[src/rtl/coke_vend_ctrl.sv]
// Transaction controller for the Coke vending machine: accumulates coins, decides
// sale/refund, pulses dispense, and drives credit/change plus the display mux select.
module coke_vend_ctrl #(
    parameter int unsigned PRICE = 7,
    parameter int unsigned HOLD  = 4
) (
    input  logic       clk,
    input  logic       rst_n,
    input  logic       coin1,
    input  logic       coin5,
    input  logic       buy,
    input  logic       cancel,
    output logic [3:0] credit,
    output logic [3:0] change,
    output logic       show_change,
    output logic       dispense,
    output logic       coin_reject,
    output logic       short
);

    localparam int unsigned CW = 4;
    localparam int unsigned SW = 5;
    localparam int unsigned HW = 8;

    localparam logic [SW-1:0] MAX_CREDIT = SW'(15);
    localparam logic [SW-1:0] PRICE_W    = SW'(PRICE);
    localparam logic [CW-1:0] PRICE_C    = CW'(PRICE);
    localparam logic [HW-1:0] HOLD_LOAD  = HW'(HOLD - 1);

    typedef enum logic [1:0] {
        ST_IDLE  = 2'd0,
        ST_ACCUM = 2'd1,
        ST_SHOW  = 2'd2
    } state_t;

    state_t          r_state;
    logic [HW-1:0]   r_hold;
    logic [CW-1:0]   r_credit;
    logic [CW-1:0]   r_change;
    logic            r_show;
    logic            r_dispense;
    logic            r_reject;
    logic            r_short;

    state_t          w_state_nxt;
    logic [HW-1:0]   w_hold_nxt;
    logic [CW-1:0]   w_credit_nxt;
    logic [CW-1:0]   w_change_nxt;
    logic            w_show_nxt;
    logic            w_dispense_nxt;
    logic            w_reject_nxt;
    logic            w_short_nxt;

    logic            w_coin_any;
    logic [SW-1:0]   w_sum;
    logic [SW-1:0]   w_total;
    logic            w_can_pay;

    // Coin arithmetic is done in 5 bits so an overflow past 15 is visible.
    assign w_coin_any = coin1 | coin5;
    assign w_sum      = (coin1 ? SW'(1) : SW'(0)) + (coin5 ? SW'(5) : SW'(0));
    assign w_total    = {1'b0, r_credit} + w_sum;
    assign w_can_pay  = ({1'b0, r_credit} >= PRICE_W);

    // State and all registered outputs.
    always_ff @(posedge clk or negedge rst_n) begin
        if (!rst_n) begin
            r_state    <= ST_IDLE;
            r_hold     <= '0;
            r_credit   <= '0;
            r_change   <= '0;
            r_show     <= 1'b0;
            r_dispense <= 1'b0;
            r_reject   <= 1'b0;
            r_short    <= 1'b0;
        end else begin
            r_state    <= w_state_nxt;
            r_hold     <= w_hold_nxt;
            r_credit   <= w_credit_nxt;
            r_change   <= w_change_nxt;
            r_show     <= w_show_nxt;
            r_dispense <= w_dispense_nxt;
            r_reject   <= w_reject_nxt;
            r_short    <= w_short_nxt;
        end
    end

    // Next state and next output values; priority cancel > buy > coins.
    always_comb begin
        w_state_nxt    = r_state;
        w_hold_nxt     = r_hold;
        w_credit_nxt   = r_credit;
        w_change_nxt   = r_change;
        w_show_nxt     = r_show;
        w_dispense_nxt = 1'b0;
        w_reject_nxt   = 1'b0;
        w_short_nxt    = 1'b0;

        case (r_state)
            ST_IDLE, ST_ACCUM: begin
                if (cancel) begin
                    w_reject_nxt = w_coin_any;
                    if (r_state == ST_ACCUM) begin
                        w_change_nxt = r_credit;
                        w_credit_nxt = '0;
                        w_show_nxt   = 1'b1;
                        w_hold_nxt   = HOLD_LOAD;
                        w_state_nxt  = ST_SHOW;
                    end
                end else if (buy) begin
                    w_reject_nxt = w_coin_any;
                    if (w_can_pay) begin
                        w_dispense_nxt = 1'b1;
                        w_change_nxt   = r_credit - PRICE_C;
                        w_credit_nxt   = '0;
                        w_show_nxt     = 1'b1;
                        w_hold_nxt     = HOLD_LOAD;
                        w_state_nxt    = ST_SHOW;
                    end else begin
                        w_short_nxt = 1'b1;
                    end
                end else if (w_coin_any) begin
                    if (w_total <= MAX_CREDIT) begin
                        w_credit_nxt = w_total[CW-1:0];
                        w_state_nxt  = ST_ACCUM;
                    end else begin
                        w_reject_nxt = 1'b1;
                    end
                end
            end
            ST_SHOW: begin
                w_reject_nxt = w_coin_any;
                if (r_hold == '0) begin
                    w_change_nxt = '0;
                    w_show_nxt   = 1'b0;
                    w_state_nxt  = ST_IDLE;
                end else begin
                    w_hold_nxt = r_hold - HW'(1);
                end
            end
            default: begin
                w_state_nxt = ST_IDLE;
            end
        endcase
    end

    assign credit      = r_credit;
    assign change      = r_change;
    assign show_change = r_show;
    assign dispense    = r_dispense;
    assign coin_reject = r_reject;
    assign short       = r_short;

endmodule
[config.mk]
export PLATFORM = ihp-sg13g2
export DESIGN_NAME = coke_vend_ctrl
export DESIGN_NICKNAME = d
export VERILOG_FILES = /design/src/rtl/coke_vend_ctrl.sv
export SDC_FILE = /design/constraint.sdc
export NUM_CORES = 1
export LEC_CHECK = 0
export BUFFER_PORTS_ARGS = -buffer_cell sg13g2_buf_4
export CORE_MARGIN = 30
export CORE_UTILIZATION = 45
export CTS_CLUSTER_SIZE = 4
export DETAILED_ROUTE_END_ITERATION = 8
export GPL_TIMING_DRIVEN = 0
export PLACE_DENSITY = 0.65
export SETUP_SLACK_MARGIN = 0.02
export SYNTH_ARGS = -nofsm -noshare
export SYNTH_HDL_FRONTEND = slang
export SYNTH_SLANG_ARGS = --single-unit
[constraint.sdc]
create_clock -name clk -period 1.67 [get_ports clk]
set_clock_uncertainty 0.2 [all_clocks]
set_input_delay 0 -clock clk [delete_from_list [all_inputs] [get_ports clk]]
set_output_delay 0 -clock clk [all_outputs]
set_load 0.01 [all_outputs]
# ---- Word-level counts from Yosys, hierarchy flattened
# Cells that the tools add are included.
dict set report word_totals {
  reg_bits 22
  in_bits 6
  wordCells 84
}
dict set report op_classes {
  n_addsub 4
  magnitude_cmp 2
  n_eq_ne 12
  mux 47
  n_bitwise 1
  n_reduce_logical 10
}
# cell n
set op_table {}
lappend op_table {{$mux W4} 11}
lappend op_table {{$mux W8} 5}
lappend op_table {{$reduce_and A5 Y1} 4}
lappend op_table {{$mux W1} 18}
lappend op_table {{$pmux W8 S2} 1}
lappend op_table {{$mux W2} 7}
lappend op_table {{$ne A4 B4 Y1 const B} 3}
lappend op_table {{$ne A3 B3 Y1 const B} 3}
lappend op_table {{$logic_not A8 Y1} 1}
lappend op_table {{$pmux W4 S2} 1}
lappend op_table {{$sub A8 B1 Y8 const B} 1}
lappend op_table {{$reduce_bool A3 Y1} 2}
lappend op_table {{$add A4 B4 Y5} 1}
lappend op_table {{$le A5 B4 Y1 const B} 1}
lappend op_table {{$add A1 B3 Y4} 1}
lappend op_table {{$ge A4 B3 Y1 const B} 1}
lappend op_table {{$ne A2 B2 Y1 const B} 2}
lappend op_table {{$pmux W1 S2} 2}
lappend op_table {{$pmux W2 S2} 1}
lappend op_table {{$sub A4 B3 Y4 const B} 1}
lappend op_table {{$mux W3} 1}
lappend op_table {{$ne A3 B1 Y1 const B} 1}
lappend op_table {{$eq A2 B1 Y1 const B} 1}
lappend op_table {{$eq A2 B2 Y1 const B} 1}
lappend op_table {{other kinds (5)} 5}

# ---- Depth between registers and ports, before layout
# Gate-level depths: netlist of the first run.
dict set report depth {
  word_depth 9
  depth_mapped 7
}

# ---- Worst setup path after synthesis of the first run
# OpenSTA, ideal clock, no wires.
dict set report synth_timing {
  path_type {register -> register}
  startpoint {register r_credit[1], in the netlist credit[1]}
  endpoint {register r_hold[2]}
  setup_time_ns 0.121
  t_arrival_ns 0.875
  path_slack_ns 0.473
  path_stages_with_launch 8
  path_buffers 2
  path_cell_list {dfrbpq_1 buf_4 nand3_1 nand3_1 nand2_1 buf_2 a22oi_1 o21ai_1}
}
dict set report synth_between {
  elab_chain_len 3
}
# item line
set synth_rtl {}
lappend synth_rtl {{start, declared} 38} ;# logic [CW-1:0] r_credit;
lappend synth_rtl {{start signal, assigned} 79} ;# r_credit <= w_credit_nxt;
lappend synth_rtl {{$ge A4 B3 Y1} 63} ;# assign w_can_pay = ({1'b0, r_credit} >= PRICE_W);
lappend synth_rtl {{$ne A3 B3 Y1 (no source line)} --}
lappend synth_rtl {{$reduce_and A5 Y1 (no source line)} --}
lappend synth_rtl {{end signal, assigned} 78} ;# r_hold <= w_hold_nxt;
lappend synth_rtl {{end, declared} 37} ;# logic [HW-1:0] r_hold;
# Every way passes these cells.
# A chain may end at the register's enable or synchronous reset.

# ---- Worst setup path in the final report of the first run
# Ends and elaborated chain as after synthesis.

==> results of run 1 <==
## where the power goes
group / switching [uW] / internal [uW] / total, uW
combinational: 329 / 297 / 626
sequential: 86.4 / 934 / 1020
clock: 119 / 114 / 233
total: 535 / 1350 / 1880
## synthesized netlist by cell type, types with 2 or more instances
master,n,area (sq um)
xor2_1,3,43.5
inv_1,6,32.7
nor4_1,2,21.8
nor2b_1,6,54.4
o21ai_1,23,209
nor2_1,11,79.8
nand2_1,15,109
or2_1,4,36.3
and3_1,3,38.1
nand2_2,2,21.8
buf_2,4,36.3
a22oi_1,5,54.2
dfrbpq_1,22,1080
and2_1,4,36.3
a221oi_1,2,29.0
a21oi_1,5,45.4
nand2b_1,7,63.5
nand3_1,11,99.8
## cells by family after synthesis
kind of cell	share of synthesized area, %
flops	48.4
xor+xnor	1.95
mux	0.814
buf+inv	3.75
simple gates	29.4
compound gates	15.7
## repair_timing
item	4_1_cts	5_1_grt
resized for setup	1	2
hold buffers	5	0
pin swaps	0	1
hold endpoints to repair	13	0
endpoints found under the setup margin	1	6
setup buffers	0	1
## cell usage in the layout, fill, tap and decap left out
cell type,netlist,layout
o21ai_1,23,23
buf_4,1,22
dfrbpq_1,22,22
nand2_1,15,15
nand3_1,11,11
nor2_1,11,11
inv_1,6,8
buf_1,0,8
buf_2,4,7
nand2b_1,7,7
nor2b_1,6,6
a21oi_1,5,5
a22oi_1,5,5
dlygate4sd3_1,0,5
and2_1,4,4
or2_1,4,4
and3_1,3,3
xor2_1,3,3
a221oi_1,2,2
nand2_2,2,2
nor4_1,2,2
and4_1,1,1
or2_2,1,1
nor3_2,1,1
or3_2,1,1
a21o_1,1,1
nand3b_1,1,1
mux2_1,1,1
or4_1,1,1
nand4_1,1,1
## area by class of cell
type	count	area share [%]
timing repair buffer	32	14.7
multi-input combinational	112	39.4
sequential	22	39.8
clock buffer	5	2.68
clock inverter	2	0.402
buffer	5	1.87
inverter	6	1.20
## worst max-delay path by stage
stage	end	slack (ps)	from	depth (start not counted)
finish	r_hold[2]	120	credit[1]	9
floorplan	r_hold[2]	470	credit[1]	7
global placement	r_hold[2]	340	credit[1]	7
detailed placement	r_hold[2]	20	credit[1]	9
global route	r_hold[2]	30	credit[1]	9
CTS	r_hold[2]	50	credit[1]	9
## registers in the layout, indices dropped and copies added, names as in the netlist
register and flops:
coin_reject 1, short 1, show_change 1, change 4, r_hold 8, dispense 1
r_state 2, credit 4
## worst max-delay path: stages, from the launching register on
cell	delay (ps)
dfrbpq_1	200
buf_4	100
buf_2	120
nand3_1	130
nand3_1	120
nand2_1	130
buf_2	130
buf_2	130
a22oi_1	90
o21ai_1	80
## stage by stage
stage | utilization [%] | instance area, sq um | cells | total power [uW]
detailed placement | 53.1 | 2530 | 171 | 1650
floorplan | - | 2230 | 145 | 1380
CTS | 56.6 | 2700 | 183 | 1890
global placement | 51.6 | 2460 | 161 | 1600
finish | 56.8 | 2710 | 184 | 1880
global route | 56.8 | 2710 | 184 | 1990
## layer usage
| layer | global-route usage, % | up-vias | wire length [um] |
|---|---|---|---|
| Metal5 | 0 | - | 0 |
| Metal4 | 0 | 0 | 95 |
| Metal3 | 5.71 | 23 | 1930 |
| Metal2 | 9.22 | 521 | 2550 |
| Metal1 | - | 602 | - |
==> reports/metrics.yaml, run 1 <==
status: "finished clean"
fill_cells: 266
fin_crit_ps: 1550
design.die.area_sq_mm: 0.0170
slew-limit-headroom_pct: 86.8
ys_ff_latch: 22
first_pass_iters: 4
rr_worst_depth: 9
via_count: 1146
hold_start: "coin1"
start_kind: "flip-flop"
wl_per_cell_um: 24.9
setup_viol: 0
die_y_um: 130
gp_congestion: 0.476
n_antenna_cell: 0
worst-endpoint-arrival_ps: 1410
drv_fanout: 0
cts_tree: "done"
synth_area_sq_mm: 0.00223
fin_crit_sh_pct: 92.5
area_growth_pct: 21.7
die_x_um: 130
rrSetupSlack_ps: 120
syn_area_per_cell_sq_um: 15.4
ios: 18
endpoint_kind: "flip-flop"
whs_ps: 29.0
crit_fanout: 8
yosysSeqAreaShare_pct: 48.4
hpwl_mm: 3.51
max_cap_viol_count: 0
finalHoldViolCount: 0
hp-class: "in2reg"
routed_wl_mm: 4.57
max_freq_ghz: 0.647
setup_slack_ps: 125
tap_cells: 0
num_rows: 18
timing.rr.end: "r_hold[2]"
vdd_drop_max_mv: 7.18
grt_pass1_vias: 1125
drc: 0
final_net_count: 190
h-tree-depth: 2
multi_input_area_sq_mm: 0.00107
io_buffers: 16
drtIter0Drc: 43
grt_use_total_pct: 3.63
netlist_instances: 145
clk_latency_ps: 190
power_density_mw_per_mm2: 694
clk_pin_slew_ps: 40
synth_nets: 151
synth_top_flop_cell: "dfrbpq_1"
cts_sinks: 22
slew_violations: 0
timing.rr.start: "credit[1]"
grt_pass1_wl_mm: 7.07
grt_overflow: 0
pre_cts_slack_ps: 22.1
via_per_inst: 6.23
final_antenna_net_count: 0
synth_cell_type_count: 28
hold_end: "credit[2]"
rsz0062_at_grt: "no"
start_util_pct: 46.7
worstPathRequired_ps: 1540
worstHoldPathCells: 5
drive_gt1_share_pct: 18.5
ff_latch_area_sq_mm: 0.00108
cts_buffer_depth: 2
core_sq_mm: 0.00477
cts_buffers: 5
grt_max_degree: 9
clock_tree.root_cell: "buf_4"
finalSetupTns_ps: 0
worstMarginPinSlew_ps: 331
leakage_uw: 0.143
antenna_found_initial: 0
ys_warn_count: 1
worstSetupPathType: "reg2reg"
Note: power is estimated with default switching activity, not from simulation.
==> run 2, diff against run 1 <==
--- a/config.mk
+++ b/config.mk
@@ -11,7 +11,7 @@
 export CTS_CLUSTER_SIZE = 4
 export DETAILED_ROUTE_END_ITERATION = 8
 export GPL_TIMING_DRIVEN = 0
-export PLACE_DENSITY = 0.65
+export PLACE_DENSITY = 0.66
 export SETUP_SLACK_MARGIN = 0.02
 export SYNTH_ARGS = -nofsm -noshare
 export SYNTH_HDL_FRONTEND = slang
==> run 2 against run 1 <==
Net effect:
- worst hold slack better by 16 ps
- die area unchanged
- core utilization down 0.076 points
- sequential power about the same
- sequential share of layout area up 0.053 points
- first-iteration DRC count up 60%
- routed wire length down 3.9%
- critical path type unchanged
==> reports/metrics.yaml, run 2 (synthesized netlist as in run 1, its figures left out) <==
area_growth_pct: 21.5
ios: 18  # unchanged
tap_cells: 0  # unchanged
cp_slowest_cell: "dfrbpq_1"
wl_per_cell_um: 23.9  # -3.9%
mostFrequentLayoutCell: "o21ai_1"
top_register: "r_hold"
critPathLaunch: "r_state[1]"
hpwl_mm: 3.41  # -2.9%
clk_pin_slew_ps: 40  # about the same
drtIter0Drc: 69  # +60%
fin_crit_sh_pct: 92.3  # -0.26 points
timing.rr.start: "r_state[1]"
worstSetupPathType: "reg2reg"
worstMarginPinSlew_ps: 355  # +23.6 ps
via_per_inst: 6.18  # -0.70%
die_x_um: 130  # unchanged
grt_overflow: 0  # unchanged
cts_sinks: 22  # unchanged
h-tree-depth: 2  # unchanged
drive_gt1_share_pct: 17.4  # -1.1 points
first_pass_iters: 4  # unchanged
setup_slack_ps: 129  # +4.31 ps
rrSetupSlack_ps: 130  # about the same
path_common_cell: "o21ai_1"
gp_congestion: 0.495  # +4.0%
worst-endpoint-arrival_ps: 1400  # about the same
grt_pass1_wl_mm: 6.79  # -4.0%
cts_tree: "done"
max_freq_ghz: 0.649  # +0.28%
worstPathRequired_ps: 1530  # about the same
slowest_delay_ps: 250  # +50 ps
cp_cell_sequence: "nor2b_1, buf_2, buf_1, o21ai_1, or3_2, o21ai_1"
antenna_found_initial: 0  # unchanged
fin_crit_ps: 1540  # -4.31 ps
slew-limit-headroom_pct: 85.8  # -0.94 points
cts_buffers: 5  # unchanged
drv_fanout: 0  # unchanged
num_rows: 18  # unchanged
rr_worst_depth: 6  # -3
start_util_pct: 46.7  # unchanged
timing.rr.end: "r_hold[3]"
cts_buffer_depth: 2  # unchanged
final_cell_mix: "23 x o21ai_1, 22 x buf_4, 22 x dfrbpq_1, 15 x nand2_1"
endpoint_kind: "flip-flop"
hp-class: "in2async"
leakage_uw: 0.144  # +0.73%
grt_max_degree: 9  # unchanged
core_sq_mm: 0.00477  # unchanged
design.die.area_sq_mm: 0.0170  # unchanged
slew_violations: 0  # unchanged
setup_viol: 0  # unchanged
finalCoreUtilization_pct: 56.8  # -0.076 points
finalHoldViolCount: 0  # unchanged
final_net_count: 190  # unchanged
routed_wl_mm: 4.40  # -3.9%
final_antenna_net_count: 0  # unchanged
max_cap_viol_count: 0  # unchanged
whs_ps: 44.9  # +15.9 ps
rsz0062_at_grt: "no"
finalSetupTns_ps: 0  # unchanged
grt_use_total_pct: 3.48  # -0.16 points
largest_reg_flops: 8  # unchanged
crit_fanout: 8  # unchanged
die_y_um: 130  # unchanged
clock_tree.root_cell: "buf_4"
drc: 0  # unchanged
io_buffers: 16  # unchanged
via_count: 1138  # -0.70%
vdd_drop_max_mv: 7.64  # +6.4%
start_kind: "flip-flop"
pre_cts_slack_ps: 106  # +83.7 ps
grt_pass1_vias: 1039  # -7.6%
status: "finished clean"
power_density_mw_per_mm2: 693  # -0.14%
n_antenna_cell: 0  # unchanged
clk_latency_ps: 190  # about the same
==> run 2: critical path, delay by kind of cell (launching register included) <==
| kind | cells | cell delay (ps) |
|---|---|---|
| AOI/OAI and AO/OA | 2 | 330 |
| and+or+nand+nor | 2 | 360 |
| DFF | 1 | 250 |
| buffers and inverters | 2 | 260 |
==> run 2: metal layers <==
metal   share of wire [%]  vias to the layer above  wire length [um]  global-route usage (%)
Metal1                  -                      602                 -                       -
Metal2                 59                      494              2580                    9.40
Metal3                 38                       42              1660                    5.01
Metal4                3.6                        0               157                       0
Metal5                  0                        -                 0                       0
==> run 2: power by group <==
part / total (uW) / internal (uW) / switching, uW
clock network: 229 / 114 / 115
registers: 1030 / 934 / 93.3
logic: 618 / 294 / 325
total: 1880 / 1340 / 533
==> run 2: area by class of cell <==
type	instances	area, sq um
Inverter	6	32.7
Sequential cell	22	1080
Clock buffer	5	72.6
Clock inverter	2	10.9
Multi-Input combinational cell	112	1070
Buffer	5	50.8
Timing Repair Buffer	32	396
Fill cell	271	2060
==> run 2: how the worst max path moves through the flow <==
stage,endpoint,slack [ps],depth (start not counted)
floorplan,r_hold[2],470,7
global placement,r_hold[1],350,5
detailed placement,r_hold[7],110,9
CTS,r_hold[7],90,9
global route,r_hold[7],20,8
finish,r_hold[3],130,6
==> run 2: repair_timing <==
action | 4_1_cts | 5_1_grt
endpoints found under the hold margin | 12 | 0
hold buffers | 5 | 0
setup endpoints to repair | 0 | 5
gates resized for setup | 0 | 1
setup buffers | 0 | 2
==> run 2: per-stage QoR <==
stage,cell area (sq um),instances,total power (uW)
4_1_cts,2690,182,1890
5_1_grt,2710,184,1980
6_report,2710,184,1880
3_5_place_dp,2530,170,1640
2_1_floorplan,2230,145,1380
3_3_place_gp,2460,161,1600
==> run 3, diff against run 2 <==
--- a/config.mk
+++ b/config.mk
@@ -5,13 +5,14 @@
 export SDC_FILE = /design/constraint.sdc
 export NUM_CORES = 1
 export LEC_CHECK = 0
+export ABC_AREA = 0
 export BUFFER_PORTS_ARGS = -buffer_cell sg13g2_buf_4
 export CORE_MARGIN = 30
-export CORE_UTILIZATION = 45
+export CORE_UTILIZATION = 50
 export CTS_CLUSTER_SIZE = 4
 export DETAILED_ROUTE_END_ITERATION = 8
 export GPL_TIMING_DRIVEN = 0
-export PLACE_DENSITY = 0.66
+export PLACE_DENSITY = 0.72
 export SETUP_SLACK_MARGIN = 0.02
 export SYNTH_ARGS = -nofsm -noshare
 export SYNTH_HDL_FRONTEND = slang
==> run 3 against run 2 <==
Net effect:
- routed wire length is 4.8% lower
- sequential share of layout area up 0.40 points
- sequential power is essentially flat
- critical path type unchanged
- flip-flop and latch count unchanged
- non-clock buffer count down 1
- register-to-register slack about the same
==> reports/metrics.yaml, run 3 (synthesized netlist as in run 1, its figures left out) <==
timing.rr.start: "credit[1]"
die_x_um: 127  # -2.8%
clk_latency_ps: 210  # +20 ps
grt_pass1_wl_mm: 6.52  # -3.9%
via_count: 1123  # -1.3%
holdBufCountCts: 6  # +1
clock_tree.root_cell: "buf_2"
vdd_drop_max_mv: 4.72  # -38%
max_freq_ghz: 0.652  # +0.46%
grt_pass1_vias: 1084  # +4.3%
io_buffers: 16  # unchanged
gp_congestion: 0.484  # -2.4%
max_cap_viol_count: 0  # unchanged
slew-limit-headroom_pct: 88.1  # +2.2 points
routed_wl_mm: 4.18  # -4.8%
grt_overflow: 0  # unchanged
h-tree-depth: 2  # unchanged
area_growth_pct: 20.3
setup_viol: 0  # unchanged
start_util_pct: 52.3  # +5.6 points
via_per_inst: 6.14  # -0.78%
cts_setup_buffers: 0  # unchanged
cts_buffers: 5  # unchanged
first_pass_iters: 4  # unchanged
n_antenna_cell: 0  # unchanged
final_antenna_net_count: 0  # unchanged
wl_per_cell_um: 22.9  # -4.3%
drive_gt1_share_pct: 16.9  # -0.45 points
mostFrequentLayoutCell: "o21ai_1"
antenna_found_initial: 0  # unchanged
final_cell_mix: "23 x o21ai_1, 22 x dfrbpq_1, 17 x buf_4, 15 x nand2_1"
rsz0062_at_grt: "no"
num_rows: 17  # -1
critPathLaunch: "credit[1]"
drtIter0Drc: 57  # -17%
endpoint: "change[0]"
rr_worst_depth: 9  # +3
fin_crit_sh_pct: 91.8  # -0.42 points
tap_cells: 0  # unchanged
worst-endpoint-arrival_ps: 1420  # +20 ps
fin_crit_ps: 1530  # -7.05 ps
endpoint_kind: "flip-flop"
die_y_um: 127  # -2.8%
hp-class: "reg2reg"
status: "finished clean"
clk_pin_slew_ps: 70  # +30 ps
drv_fanout: 0  # unchanged
slew_violations: 0  # unchanged
worstMarginPinSlew_ps: 299  # -55.4 ps
leakage_uw: 0.115  # -20%
drc: 0  # unchanged
largest_reg_flops: 8  # unchanged
cts_resized: 0  # unchanged
rrSetupSlack_ps: 140  # about the same
cts_tree: "done"
hpwl_mm: 3.26  # -4.5%
worstPathRequired_ps: 1560  # +30 ps
design.die.area_sq_mm: 0.0161  # -5.5%
timing.rr.end: "change[0]"
finalHoldViolCount: 0  # unchanged
core_sq_mm: 0.00426  # -11%
ios: 18  # unchanged
grt_use_total_pct: 3.67  # +0.20 points
top_register: "r_hold"
start_kind: "flip-flop"
cts_buffer_depth: 2  # unchanged
pre_cts_slack_ps: 151  # +45.3 ps
final_net_count: 189  # -0.53%
grt_max_degree: 9  # unchanged
power_density_mw_per_mm2: 675  # -2.6%
total_power_uw: 1810  # -3.6%
finalCoreUtilization_pct: 63.0  # +6.2 points
finalSetupTns_ps: 0  # unchanged
crit_fanout: 8  # unchanged
setup_slack_ps: 136  # +7.05 ps
worstSetupPathType: "reg2reg"
cts_sinks: 22  # unchanged
==> run 3: cell types whose count changed in the layout (fill, tap and decap cells not counted) <==
cell | before | now
buf_4 | 22 | 17
buf_2 | 5 | 9
buf_1 | 10 | 9
dlygate4sd3_1 | 5 | 6
==> run 3: layout make-up <==
class                           instances  area (sq um)
Fill cell                             222          1580
Sequential cell                        22          1080
Multi-Input combinational cell        112          1070
Timing Repair Buffer                   31           396
Buffer                                  5          50.8
Clock buffer                            5          45.4
Inverter                                6          32.7
Clock inverter                          2          10.9
==> run 3: where the power goes <==
part	switching (uW)	internal [uW]
Combinational	318	294
Sequential	88.0	929
Clock	115	63.5
Total	521	1290
==> run 3: metrics by stage <==
stage               instance area [sq um]  hold slack (ps)  cells
floorplan                            2230             -110    145
global placement                     2460            -20.9    161
detailed placement                   2530            -18.2    170
CTS                                  2680              101    183
global route                         2680              111    183
finish                               2680             97.3    183
==> run 3: how the worst min path moves through the flow <==
| stage | start | to | slack [ps] | depth (start not counted) |
|---|---|---|---|---|
| 3_3_place_gp | buy | short | -20 | 2 |
| 5_1_grt | r_hold[7] | r_hold[7] | 110 | 1 |
| 3_5_place_dp | buy | short | -20 | 2 |
| 6_report | r_hold[7] | r_hold[7] | 100 | 1 |
| 4_1_cts | r_hold[7] | r_hold[7] | 100 | 1 |
| 2_1_floorplan | buy | short | -110 | 1 |
==> run 3: per-layer routing <==
layer   up-vias  global-route usage, %  wire [um]
Metal5        -                      0          0
Metal4        0                      0        106
Metal1      598                      -          -
Metal2      496                   9.36       2330
Metal3       29                   5.74       1750
==> run 3: worst max-delay path, stage by stage, from the launching register on <==
cell	delay, ps
dfrbpq_1	200
buf_4	90
buf_1	150
nand3_1	160
nand3_1	120
nand2_1	120
buf_2	120
buf_1	140
nand3_1	70
o21ai_1	50
